`src/rtl/aes128_pkg.sv`:
```
// Purpose: shared types and constants for the AES-128 sequencing controller.
// Latency: n/a (declarations only).
// Backpressure: n/a.
// Contents: FSM state type, block width, mode encodings and a counter-width helper.
package aes128_pkg;

    localparam int   AES_BLK_W = 128;
    localparam logic AES_ENC   = 1'b0;
    localparam logic AES_DEC   = 1'b1;

    typedef enum logic [1:0] {
        ST_IDLE   = 2'd0,
        ST_KEYEXP = 2'd1,
        ST_RUN    = 2'd2,
        ST_DONE   = 2'd3
    } aes_state_t;

    // Bits needed to hold the larger of the two latencies without wrapping.
    function automatic int lat_cnt_w(input int key_lat, input int core_lat);
        return $clog2(((key_lat > core_lat) ? key_lat : core_lat) + 1);
    endfunction

endpackage

```
`src/rtl/aes128_lat_cnt.sv`:
```
// Purpose: loadable latency down-counter with zero flag; saturates at zero.
// Latency: load/decrement visible one cycle after the edge that applies it.
// Backpressure: none; i_dec is ignored once the value has reached zero.
// Ports: clk, reset (async active-low), i_load/i_load_val (load), i_dec (count
//        enable), o_value (current count), o_zero (count is zero).
module aes128_lat_cnt #(
    parameter int W = 4
) (
    input  logic         clk,
    input  logic         reset,
    input  logic         i_load,
    input  logic [W-1:0] i_load_val,
    input  logic         i_dec,
    output logic [W-1:0] o_value,
    output logic         o_zero
);

    logic [W-1:0] r_value;

    always_ff @(posedge clk or negedge reset) begin
        if (!reset) begin
            r_value <= '0;
        end else if (i_load) begin
            r_value <= i_load_val;
        end else if (i_dec && (r_value != '0)) begin
            r_value <= r_value - 1'b1;
        end
    end

    assign o_value = r_value;
    assign o_zero  = (r_value == '0);

endmodule

```
`src/rtl/aes128_seq_ctrl.sv`:
```
// Purpose: sequences one request at a time through an external AES-128 core.
// Latency: out_valid rises 1+KEY_LAT+CORE_LAT cycles after acceptance (1+CORE_LAT on key-cache hit).
// Backpressure: one job in flight; in_ready low until the response is taken via out_ready.
// Ports: clk, reset (async active-low); in_valid/in_ready + in_mode/in_key/in_data (request);
//        core_mode/core_key/core_data (registered drive to core), core_result (core output);
//        out_valid/out_ready + out_data/out_mode (response); busy (not IDLE).
// Optional feature: define AES128_SEQ_KEYCACHE_EN to skip key expansion when the key repeats.
module aes128_seq_ctrl
    import aes128_pkg::*;
#(
    parameter int KEY_LAT  = 2,
    parameter int CORE_LAT = 12
) (
    input  logic                 clk,
    input  logic                 reset,
    input  logic                 in_valid,
    output logic                 in_ready,
    input  logic                 in_mode,
    input  logic [AES_BLK_W-1:0] in_key,
    input  logic [AES_BLK_W-1:0] in_data,
    output logic                 core_mode,
    output logic [AES_BLK_W-1:0] core_key,
    output logic [AES_BLK_W-1:0] core_data,
    input  logic [AES_BLK_W-1:0] core_result,
    output logic                 out_valid,
    input  logic                 out_ready,
    output logic [AES_BLK_W-1:0] out_data,
    output logic                 out_mode,
    output logic                 busy
);

    localparam int             CNT_W     = lat_cnt_w(KEY_LAT, CORE_LAT);
    localparam logic [CNT_W-1:0] KEY_LOAD  = CNT_W'(KEY_LAT - 1);
    localparam logic [CNT_W-1:0] CORE_LOAD = CNT_W'(CORE_LAT - 1);

    aes_state_t             r_state;
    aes_state_t             w_next_state;
    logic                   r_in_ready;
    logic                   r_core_mode;
    logic [AES_BLK_W-1:0]   r_core_key;
    logic [AES_BLK_W-1:0]   r_core_data;
    logic [AES_BLK_W-1:0]   r_out_data;
    logic                   r_out_mode;

    logic                   w_accept;
    logic                   w_cache_hit;
    logic                   w_cnt_load;
    logic [CNT_W-1:0]       w_cnt_load_val;
    logic                   w_cnt_dec;
    logic [CNT_W-1:0]       w_cnt_val;
    logic                   w_cnt_zero;

    // r_in_ready is only ever set while the FSM sits in IDLE.
    assign w_accept = in_valid & r_in_ready;

`ifdef AES128_SEQ_KEYCACHE_EN
    logic                 r_cache_vld;
    logic [AES_BLK_W-1:0] r_cache_key;

    always_ff @(posedge clk or negedge reset) begin
        if (!reset) begin
            r_cache_vld <= 1'b0;
            r_cache_key <= '0;
        end else if (w_accept) begin
            r_cache_vld <= 1'b1;
            r_cache_key <= in_key;
        end
    end

    assign w_cache_hit = r_cache_vld && (in_key == r_cache_key);
`else
    assign w_cache_hit = 1'b0;
`endif

    aes128_lat_cnt #(
        .W (CNT_W)
    ) u_lat_cnt (
        .clk        (clk),
        .reset      (reset),
        .i_load     (w_cnt_load),
        .i_load_val (w_cnt_load_val),
        .i_dec      (w_cnt_dec),
        .o_value    (w_cnt_val),
        .o_zero     (w_cnt_zero)
    );

    always_comb begin
        w_next_state   = r_state;
        w_cnt_load     = 1'b0;
        w_cnt_load_val = '0;
        w_cnt_dec      = 1'b0;
        case (r_state)
            ST_IDLE: begin
                if (w_accept) begin
                    w_cnt_load = 1'b1;
                    if (w_cache_hit) begin
                        w_next_state   = ST_RUN;
                        w_cnt_load_val = CORE_LOAD;
                    end else begin
                        w_next_state   = ST_KEYEXP;
                        w_cnt_load_val = KEY_LOAD;
                    end
                end
            end
            ST_KEYEXP: begin
                if (w_cnt_zero) begin
                    w_next_state   = ST_RUN;
                    w_cnt_load     = 1'b1;
                    w_cnt_load_val = CORE_LOAD;
                end else begin
                    w_cnt_dec = 1'b1;
                end
            end
            ST_RUN: begin
                if (w_cnt_zero) begin
                    w_next_state = ST_DONE;
                end else begin
                    w_cnt_dec = 1'b1;
                end
            end
            ST_DONE: begin
                if (out_ready) begin
                    w_next_state = ST_IDLE;
                end
            end
            default: begin
                w_next_state = ST_IDLE;
            end
        endcase
    end

    always_ff @(posedge clk or negedge reset) begin
        if (!reset) begin
            r_state <= ST_IDLE;
        end else begin
            r_state <= w_next_state;
        end
    end

    // Registered so it stays low during reset and rises on the first edge after release.
    always_ff @(posedge clk or negedge reset) begin
        if (!reset) begin
            r_in_ready <= 1'b0;
        end else begin
            r_in_ready <= (w_next_state == ST_IDLE);
        end
    end

    // Core drive is held from one acceptance to the next.
    always_ff @(posedge clk or negedge reset) begin
        if (!reset) begin
            r_core_mode <= AES_ENC;
            r_core_key  <= '0;
            r_core_data <= '0;
        end else if (w_accept) begin
            r_core_mode <= in_mode;
            r_core_key  <= in_key;
            r_core_data <= in_data;
        end
    end

    // Response is captured on the last RUN cycle and held through DONE.
    always_ff @(posedge clk or negedge reset) begin
        if (!reset) begin
            r_out_data <= '0;
            r_out_mode <= AES_ENC;
        end else if ((r_state == ST_RUN) && w_cnt_zero) begin
            r_out_data <= core_result;
            r_out_mode <= r_core_mode;
        end
    end

    assign in_ready  = r_in_ready;
    assign core_mode = r_core_mode;
    assign core_key  = r_core_key;
    assign core_data = r_core_data;
    assign out_valid = (r_state == ST_DONE);
    assign out_data  = r_out_data;
    assign out_mode  = r_out_mode;
    assign busy      = (r_state != ST_IDLE);

    // The counter must never exceed the load value of the phase it is timing.
    a_keyexp_bound: assert property (@(posedge clk) disable iff (!reset)
        (r_state == ST_KEYEXP) |-> (w_cnt_val <= KEY_LOAD));
    a_run_bound: assert property (@(posedge clk) disable iff (!reset)
        (r_state == ST_RUN) |-> (w_cnt_val <= CORE_LOAD));

endmodule
```
`config.mk`:
```
export PLATFORM = asap7
export DESIGN_NAME = aes128_seq_ctrl
export DESIGN_NICKNAME = d
export VERILOG_FILES = /design/src/rtl/aes128_pkg.sv /design/src/rtl/aes128_lat_cnt.sv /design/src/rtl/aes128_seq_ctrl.sv
export SDC_FILE = /design/constraint.sdc
export NUM_CORES = 1
export LEC_CHECK = 0
export ABC_AREA = 0
export BUFFER_PORTS_ARGS = -buffer_cell BUFx2_ASAP7_75t_R
export CAP_MARGIN = 10
export CORE_AREA = 1 1 25.6 25.8
export CORNER = BC
export DETAILED_ROUTE_END_ITERATION = 10
export DIE_AREA = 0 0 26.6 26.8
export PLACE_DENSITY = 0.75
export SYNTH_ARGS = -nofsm -noshare
export SYNTH_HDL_FRONTEND = slang
export SYNTH_SLANG_ARGS = --single-unit
```
`constraint.sdc`:
```
# times in ps, capacitances in fF
create_clock -name clk -period 270 [get_ports clk]
set_input_delay 27 -clock clk [delete_from_list [all_inputs] [get_ports clk]]
set_output_delay 27 -clock clk [all_outputs]
set_load 0.5 [all_outputs]
```
# Yosys cells after proc, flatten, opt, wreduce, memory -nomap -nowiden
# Index checks and enable logic that the tools add are counted.
# classes
reduce_logical	9
eq_ne	3
mux	15
bitwise_logic	1
n_addsub	1
# ops
cell	n
$mux W4	3
$mux W2	4
$pmux W2 S4	1
$pmux W4 S2	1
$mux W1	5
$eq A2 B2 Y1 const B	2
$logic_not A2 Y1	2
$logic_not A4 Y1	1
$reduce_bool A2 Y1	2
$reduce_bool A4 Y1	1
$sub A4 B1 Y4 const B	1
$eq A2 B1 Y1 const B	1
$logic_and A1 B1 Y1	2
$pmux W1 S2	1
$reduce_or A2 Y1	1
$and A1 B1 Y1	1
# totals
input_bits	389
register_bits	393

# Longest topological paths before layout
# Gate-level depths: netlist of run 1.
# depth
word_depth	6
mapped_depth	8

# Modules after synthesis
# From an unflattened synthesis of run 1, not the netlist that was laid out.
# unflattened
hier_cells	1745
area_unflattened_um2	251.840
# modules_own_cells
mod	cells_per_inst	area_each_um2	n_inst	seq_area_each_um2
aes128_seq_ctrl	1717	247.962	1	147.462
aes128_lat_cnt	28	3.878	1	1.516

# Worst setup path after synthesis of run 1
# Ideal clock, no wire load.
# synth_timing
path_kind	reg-to-reg
from	reg u_lat_cnt.r_value[1] (netlist: u_lat_cnt.o_value[1])
to	reg r_out_data[100] (netlist: out_data[100])
stages_incl_launch_ff	8
arrival_time_ps	173.5
slack_ps	81.9
path_buffers	3
required_ps	255.4
synth_period_minus_slack_ps	188.1
path_cell_list	DFFASRHQNx1 -> NAND3x2 -> OR4x1 -> BUFx6f -> BUFx12f -> BUFx12f -> NAND2x1 -> OA21x2
# synth_between
elab_chain_len	2
# synth_rtl
element	line_no	source
start: declaration	aes128_lat_cnt.sv:18	logic [W-1:0] r_value;
start signal: assignment	aes128_lat_cnt.sv:24	r_value <= i_load_val;
start signal: assignment	aes128_lat_cnt.sv:26	r_value <= r_value - 1'b1;
$logic_not A4 Y1	aes128_lat_cnt.sv:31	assign o_zero = (r_value == '0);
$logic_and A1 B1 Y1	aes128_seq_ctrl.sv:167	end else if ((r_state == ST_RUN) && w_cnt_zero) begin
end signal: assignment	aes128_seq_ctrl.sv:168	r_out_data <= core_result;
end: declaration	aes128_seq_ctrl.sv:42	logic [AES_BLK_W-1:0] r_out_data;
# No other way between the ends.
# A chain may end at the register's enable or synchronous reset.

# Worst setup path after layout of run 1
# layout_timing
from	reg r_in_ready (netlist: in_ready)
to	reg r_core_key[18] (netlist: core_key[18])
# layout_between
elab_chain_len	1
# layout_rtl
element	line_no	source
start: declaration	aes128_seq_ctrl.sv:38	logic r_in_ready;
start signal: assignment	aes128_seq_ctrl.sv:145	r_in_ready <= (w_next_state == ST_IDLE);
$and A1 B1 Y1	aes128_seq_ctrl.sv:54	assign w_accept = in_valid & r_in_ready;
end signal: assignment	aes128_seq_ctrl.sv:157	r_core_key <= in_key;
end: declaration	aes128_seq_ctrl.sv:40	logic [AES_BLK_W-1:0] r_core_key;
# No other way between the ends.

==> summary.txt, run 1 <==
Cells and area
  – Area growth syn-to-layout: 62.7%
  – Share of layout cells above drive strength 1: 52.6%
  – Most common cell after layout, fill and taps aside: BUFx2
  – Total Nets Final: 4261
  – Antenna diodes: 0
  – Most frequent cells in the layout: BUFx2, DFFASRHQNx1, TIEHIx1, INVx1, AO21x1

Min path
  – Worst min path class: in2reg
  – Worst Hold Path Cells: 5
  – Hold Path Origin: in_key[15]

Yosys
  – Share of flip-flops with an asynchronous set or reset: 100%
  – Mapped cell area: 251 um2
  – Yosys warns: 1
  – Cell count after synthesis: 1716
  – Top FF cell, synth: DFFASRHQNx1
  – Sequential-to-total area share from yosys stat: 59.4%
  – Syn avg cell area: 0.146 um2
  – Yosys reg bits: 393
  – Synth unique cells: 25

Floorplanning
  – Starting Density: 41.6%
  – Die Ht: 26.8 um
  – Die area: 713 um2
  – CORE AREA: 604 um2
  – Die W: 26.6 um
  – I/O pins: 778
  – Std cell rows: 91

CTS
  – H-tree depth: 1
  – Worst-path clk slew: 16 ps
  – Clock Path Buffers: 3
  – Clk sinks: 393
  – Hold Buf Count CTS: 607
  – Post-CTS Setup Inserts: 0
  – Num CTS Buffers: 21
  – CTS root buffer: BUFx8
  – Resized Gates After CTS: 0
  – CTS tree: built
  – Worst skew pair latency: 68 ps

Setup path
  – Critical path peak fanout: 94
  – Worst setup path start: in_ready
  – Required time worst endpoint: 324 ps
  – Critical path endpoint category: register
  – WS Path Type: reg2reg
  – WP data arrival: 312 ps
  – CP startpoint kind: register
  – R2r startpoint: in_ready
  – FF-to-FF setup slack: 12 ps
  – Worst Reg2Reg Path Length in Cells: 5

Global routing
  – GRT Util Overall: 13.6%
  – Number of global-route vias before repair: 22500
  – Global-route wire length before repair: 12600 um
  – Pin count of the biggest net entering global routing: 95
  – Congestion Overflow GR: 0

Timing
  – Final setup viols: 0
  – Slew Limit Fails: 0
  – Final min period: 258 ps
  – Final setup TNS: 0 ps
  – Period Utilization, post-route: 95.4%
  – Max Clk Rate: 3.88 GHz
  – RSZ-0062 raised after global routing: false
  – Hold Vio Cnt, Final: 0
  – Final Skew: 5.69 ps
  – Worst-Margin Slew: 263 ps
  – Slew HR: 17.8%

Drt
  – Avg Vias per Cell: 6.70
  – First drt pass iteration count: 4
  – Via count: 27300
  – DR WL M4: 1910 um
  – Post-route ant nets: 0
  – Drt total wl: 9710 um
  – Number of DRC markers in iteration 0: 848
  – M3 wire len: 4790 um
  – DRC Markers: 0
  – WL/cell: 2.39 um
  – M2 wire length: 2460 um

Pwr
  – Pwr Total: 11.7 mW
  – Power per cell area: 28700 mW/mm2
  – P_leak: 199 nW
  – Highest ir drop seen on vdd: 10200 uV

Run
  – Max_cap viols: 0

Place
  – Hpwl dp: 5450 um
  – GP Congestion: 0.607
  – Port Buffers: 777

Run status
  – Outcome: finished clean
power by group:
part | switching (mW) | internal [mW]
combinational | 2.59 | 3.15
sequential | 0.589 | 3.76
clock | 0.799 | 0.813
cell type report:
cell class              count  area, um2
clock inverters             9      0.816
well taps                 182       5.31
flip-flops and latches    393        149
fillers                  2048        196
clock buffers              28       7.60
multi-input cells         812       73.7
tie cells                 393       17.2
inverters                 393       17.2
repair buffers           1858        137
worst paths after layout:
kind | to
worst max-delay path | core_key[18]
worst min-delay path | core_key[15]
worst max register to register | core_key[18]
worst min register to register | core_data[84]
max in group asynchronous | out_mode
min in group asynchronous | out_data[85]
cells by family after synthesis:
family                     after synthesis  synth area share, %
AOI/OAI and AO/OA                      402                 14.9
DFF                                    393                 59.4
buffers and inverters                  510                 11.2
adders and majority gates                3                0.157
and+or+nand+nor                        407                 14.3
other                                    1               0.0174
Yosys cell counts, types with 3 or more instances:
cell | number | area share, %
MAJx2 | 3 | 0.16
OR4x1 | 3 | 0.12
AND2x2 | 4 | 0.14
OA21x2 | 134 | 5.5
NOR2x1 | 3 | 0.10
DFFASRHQNx1 | 393 | 59
AND3x1 | 257 | 9.0
BUFx2 | 90 | 2.6
BUFx3 | 13 | 0.45
INVx1 | 392 | 6.8
BUFx12f | 11 | 1.2
AO21x1 | 261 | 9.1
OA211x2 | 3 | 0.14
NAND2x1 | 134 | 4.7
per-layer routing:
layer | GRT usage [%] | part of all wire, % | vias to the layer above
M7 | 0 | 0.021 | -
M6 | 0 | 0.010 | 4
M5 | 4.97 | 5.7 | 6
M4 | 6.35 | 20 | 558
M3 | 27.2 | 49 | 3594
M2 | 28.9 | 25 | 13900
M1 | - | - | 9246
metrics by stage:
stage | instance area (um2) | cells | utilization (%) | hold slack, ps | setup WS [ps]
CTS | 376 | 3632 | 62.4 | -26.1 | 19.0
finish | 408 | 4068 | 67.6 | 1.63 | 12.3
detailed placement | 324 | 2988 | 53.6 | 41.0 | 53.1
floorplan | 268 | 2108 | - | 10.1 | 81.9
global route | 408 | 4068 | 67.6 | -0.763 | 11.4
global placement | 324 | 2988 | 53.6 | 41.4 | 56.3
flip-flops by register name, indices dropped and copies added, names as in the netlist:
register / count
out_data: 128
core_data: 128
u_lat_cnt.o_value: 4
in_ready: 1
out_mode: 1
core_key: 128
r_state: 2
core_mode: 1
critical path, stage by stage, from the launching register on:
cell and delay [ps]:
DFFASRHQNx1 57, INVx3 19, BUFx6f 26, AND3x1 40
BUFx2 15, AO21x1 12
Power figures use the tool's default switching activity.
==> run 2: changes to the inputs <==
--- a/config.mk
+++ b/config.mk
@@ -8,11 +8,13 @@
 export ABC_AREA = 0
 export BUFFER_PORTS_ARGS = -buffer_cell BUFx2_ASAP7_75t_R
 export CAP_MARGIN = 10
-export CORE_AREA = 1 1 25.6 25.8
+export CORE_AREA = 1 1 25.7 25.9
 export CORNER = BC
 export DETAILED_ROUTE_END_ITERATION = 10
-export DIE_AREA = 0 0 26.6 26.8
+export DIE_AREA = 0 0 26.7 26.9
 export PLACE_DENSITY = 0.75
 export SYNTH_ARGS = -nofsm -noshare
 export SYNTH_HDL_FRONTEND = slang
+export SYNTH_HIERARCHICAL = 1
+export SYNTH_MINIMUM_KEEP_SIZE = 0
 export SYNTH_SLANG_ARGS = --single-unit
==> run 2 against run 1 <==
Net effect:
- the run now ends with hold timing, setup timing unresolved
- area after synthesis grew 0.40%
- cell count shrank 0.91%
- wire length increased by 6.2%
- sequential power fell by 6.9%
- critical path type unchanged
- via count increased by 4.2%
- register-to-register slack got worse by 23 ps
- synthesized cell count is 1.7% higher
- die area is 0.75% higher
==> summary.txt, run 2 <==
Run status
  – Outcome: finished, violations left
  – Failing checks: hold timing, setup timing

Setup path
  – Required time worst endpoint: 325 ps (about the same)
  – Critical path peak fanout: 129 (+37%)
  – Worst Reg2Reg Path Length in Cells: 5 (unchanged)
  – WP data arrival: 336 ps (+24 ps)
  – FF-to-FF setup slack: -11 ps (-23 ps)
  – WS Path Type: reg2reg
  – Critical path endpoint category: register
  – R2r startpoint: u_lat_cnt/o_value[1]
  – Reg-to-reg endpoint: out_data[66]
  – CP startpoint kind: register

Cells and area
  – Antenna diodes: 0 (unchanged)
  – # fillers: 2095 (+2.3%)
  – Most common cell after layout, fill and taps aside: BUFx2
  – Most frequent cells in the layout: BUFx2, INVx1, DFFASRHQNx1, TIEHIx1, AO21x1
  – Total Nets Final: 4225 (-0.84%)
  – Design area: 405 um2 (-0.70%)
  – Area growth syn-to-layout: 61.0%
  – Share of layout cells above drive strength 1: 48.7% (-3.9 points)

Drt
  – WL/cell: 2.56 um (+7.2%)
  – M3 wire len: 5110 um (+6.7%)
  – M2 wire length: 2460 um (+0.37%)
  – DR WL M4: 2010 um (+5.1%)
  – DRC Markers: 0 (unchanged)
  – Avg Vias per Cell: 7.04 (+5.1%)
  – Drt total wl: 10300 um (+6.2%)
  – Via count: 28400 (+4.2%)
  – Number of DRC markers in iteration 0: 898 (+5.9%)
  – First drt pass iteration count: 4 (unchanged)
  – Post-route ant nets: 0 (unchanged)

Timing
  – Slew Limit Fails: 0 (unchanged)
  – Slew HR: 21.5% (+3.6 points)
  – Final setup viols: 12 (+12)
  – WHS: -0.317 ps (-1.94 ps)
  – Hold Vio Cnt, Final: 1 (+1)
  – Final worst slack: -10.9 ps (-23.3 ps)
  – Period Utilization, post-route: 104% (+8.6 points)
  – Final min period: 281 ps (+23.3 ps)
  – Max Clk Rate: 3.56 GHz (-8.3%)
  – Final Skew: 7.21 ps (+1.52 ps)
  – Worst-Margin Slew: 251 ps (-11.7 ps)

Pwr
  – Highest ir drop seen on vdd: 16800 uV (+65%)
  – P_leak: 192 nW (-3.4%)
  – Power per cell area: 27800 mW/mm2 (-3.0%)
  – Pwr Total: 11.3 mW (-3.6%)

Global routing
  – Pin count of the biggest net entering global routing: 132 (+39%)
  – Congestion Overflow GR: 0 (unchanged)
  – Global-route wire length before repair: 13400 um (+6.2%)
  – GRT Util Overall: 14.6% (+0.95 points)
  – Number of global-route vias before repair: 23700 (+5.3%)

Place
  – Hpwl dp: 5840 um (+7.2%)
  – Port Buffers: 777 (unchanged)
  – Placed instance area: 324 um2 (about the same)
  – GP Congestion: 0.610 (+0.48%)
  – Pre-CTS setup slack: 49.8 ps (-3.30 ps)

Yosys
  – Cell count after synthesis: 1745 (+1.7%)
  – Yosys warns: 33 (+32)
  – Syn avg cell area: 0.144 um2 (-1.3%)
  – Share of flip-flops with an asynchronous set or reset: 100% (unchanged)
  – Synth top cells by count: INVx1, DFFASRHQNx1, AO21x1
  – Count leader, synth: INVx1
  – Sequential-to-total area share from yosys stat: 59.2% (-0.23 points)
  – Leading area contributor after synthesis: DFFASRHQNx1
  – Synth unique cells: 26 (+4.0%)
  – Mapped cell area: 252 um2 (+0.40%)
  – Synth top area share: 59.2% (-0.23 points)
  – Top cells by area, synth: DFFASRHQNx1, AO21x1, AND3x1
  – Top FF cell, synth: DFFASRHQNx1
  – Yosys reg bits: 393 (unchanged)

CTS
  – Clk sinks: 393 (unchanged)
  – CTS tree: built
  – Clock Path Buffers: 3 (unchanged)
  – CTS root buffer: BUFx8
  – H-tree depth: 1 (unchanged)
  – Worst skew pair latency: 70 ps (+2 ps)
  – Worst-path clk slew: 20 ps (+4 ps)
  – Num CTS Buffers: 21 (unchanged)

Floorplanning
  – Die W: 26.7 um (+0.38%)
  – Die Ht: 26.9 um (+0.37%)
  – CORE AREA: 605 um2 (+0.22%)
  – Die area: 718 um2 (+0.75%)
  – Starting Density: 41.6% (+0.073 points)
  – I/O pins: 778 (unchanged)
  – Std cell rows: 91 (unchanged)

Min path
  – Worst Hold Path Cells: 5 (unchanged)
  – Hold Path Origin: in_data[33]
  – Worst min path class: in2reg
  – Hold Path Sink: core_data[33]

Run
  – Max_cap viols: 0 (unchanged)
-- run 2: cell count changes after synthesis, moves of 12 or more --
cell and change:
AO21x1 +128, BUFx3 +14, NAND2x1 -129, AND4x1 +127
BUFx6f +12, OA21x2 -129
-- run 2: power by group --
part	switching, mW	internal [mW]	leakage (nW)
registers	0.401	3.64	44.7
logic	2.91	2.74	140
clock network	0.776	0.794	7.74
-- run 2: kinds of logic after synthesis --
family / synth area share [%]
AOI/OAI and AO/OA: 14.3
xor gates and xnor gates: 0.0637
buffers and inverters: 11.7
DFF: 59.2
other: 0.0521
and+or+nand+nor: 14.7
-- run 2: timing repair --
item / 4_1_cts / 5_1_grt
setup buffers: 0 / 3
endpoints found under the setup margin: 0 / 34
endpoints found under the hold margin: 440 / 186
gates resized for setup: 0 / 6
hold buffers: 606 / 394
-- run 2: through the flow --
stage	cells	TNS (ps)	hold slack (ps)	utilization [%]
floorplan	2136	0	10.1	-
CTS	3634	0	-25.1	62.2
detailed placement	2992	0	34.3	53.5
global route	4031	-7.80	0.232	67.0
finish	4031	-34.8	-0.317	67.0
global placement	2992	0	34.4	53.5
-- run 2: cell type report --
cell class / count / area, um2 / area share (%)
Clock inverter: 5 / 0.394 / 0.0971
Inverter: 399 / 17.5 / 4.33
Tap cell: 182 / 5.31 / 1.31
Sequential cell: 393 / 149 / 36.8
Timing Repair Buffer: 1821 / 135 / 33.3
Multi-Input combinational cell: 806 / 73.2 / 18.1
Clock buffer: 31 / 7.65 / 1.89
Tie cell: 394 / 17.2 / 4.25
-- run 2: worst max-delay path: stages, from the launching register on --
cell and delay [ps]:
DFFASRHQNx1 53, AND4x2 41, BUFx24 27, AND4x1 39, BUFx2 15, AO21x1 11
-- run 2: per-layer routing --
layer	GRT usage, %	part of all wire (%)	up-vias
M5	5.70	7.0	18
M3	30.2	50	4002
M6	0.0876	0.12	4
M4	7.62	19	703
M2	28.4	24	14200
M1	-	-	9424
M7	0	0	-
-- run 2: worst max-delay path by stage --
stage | to | startpoint | slack [ps]
finish | out_data[66] | u_lat_cnt/o_value[1] | -11
global route | in_ready | in_ready | -8
CTS | in_ready | in_ready | 9
detailed placement | out_data[79] | u_lat_cnt/o_value[0] | 50
global placement | out_data[83] | u_lat_cnt/o_value[0] | 54
floorplan | u_lat_cnt/o_value[1] | u_lat_cnt/o_value[0] | 57
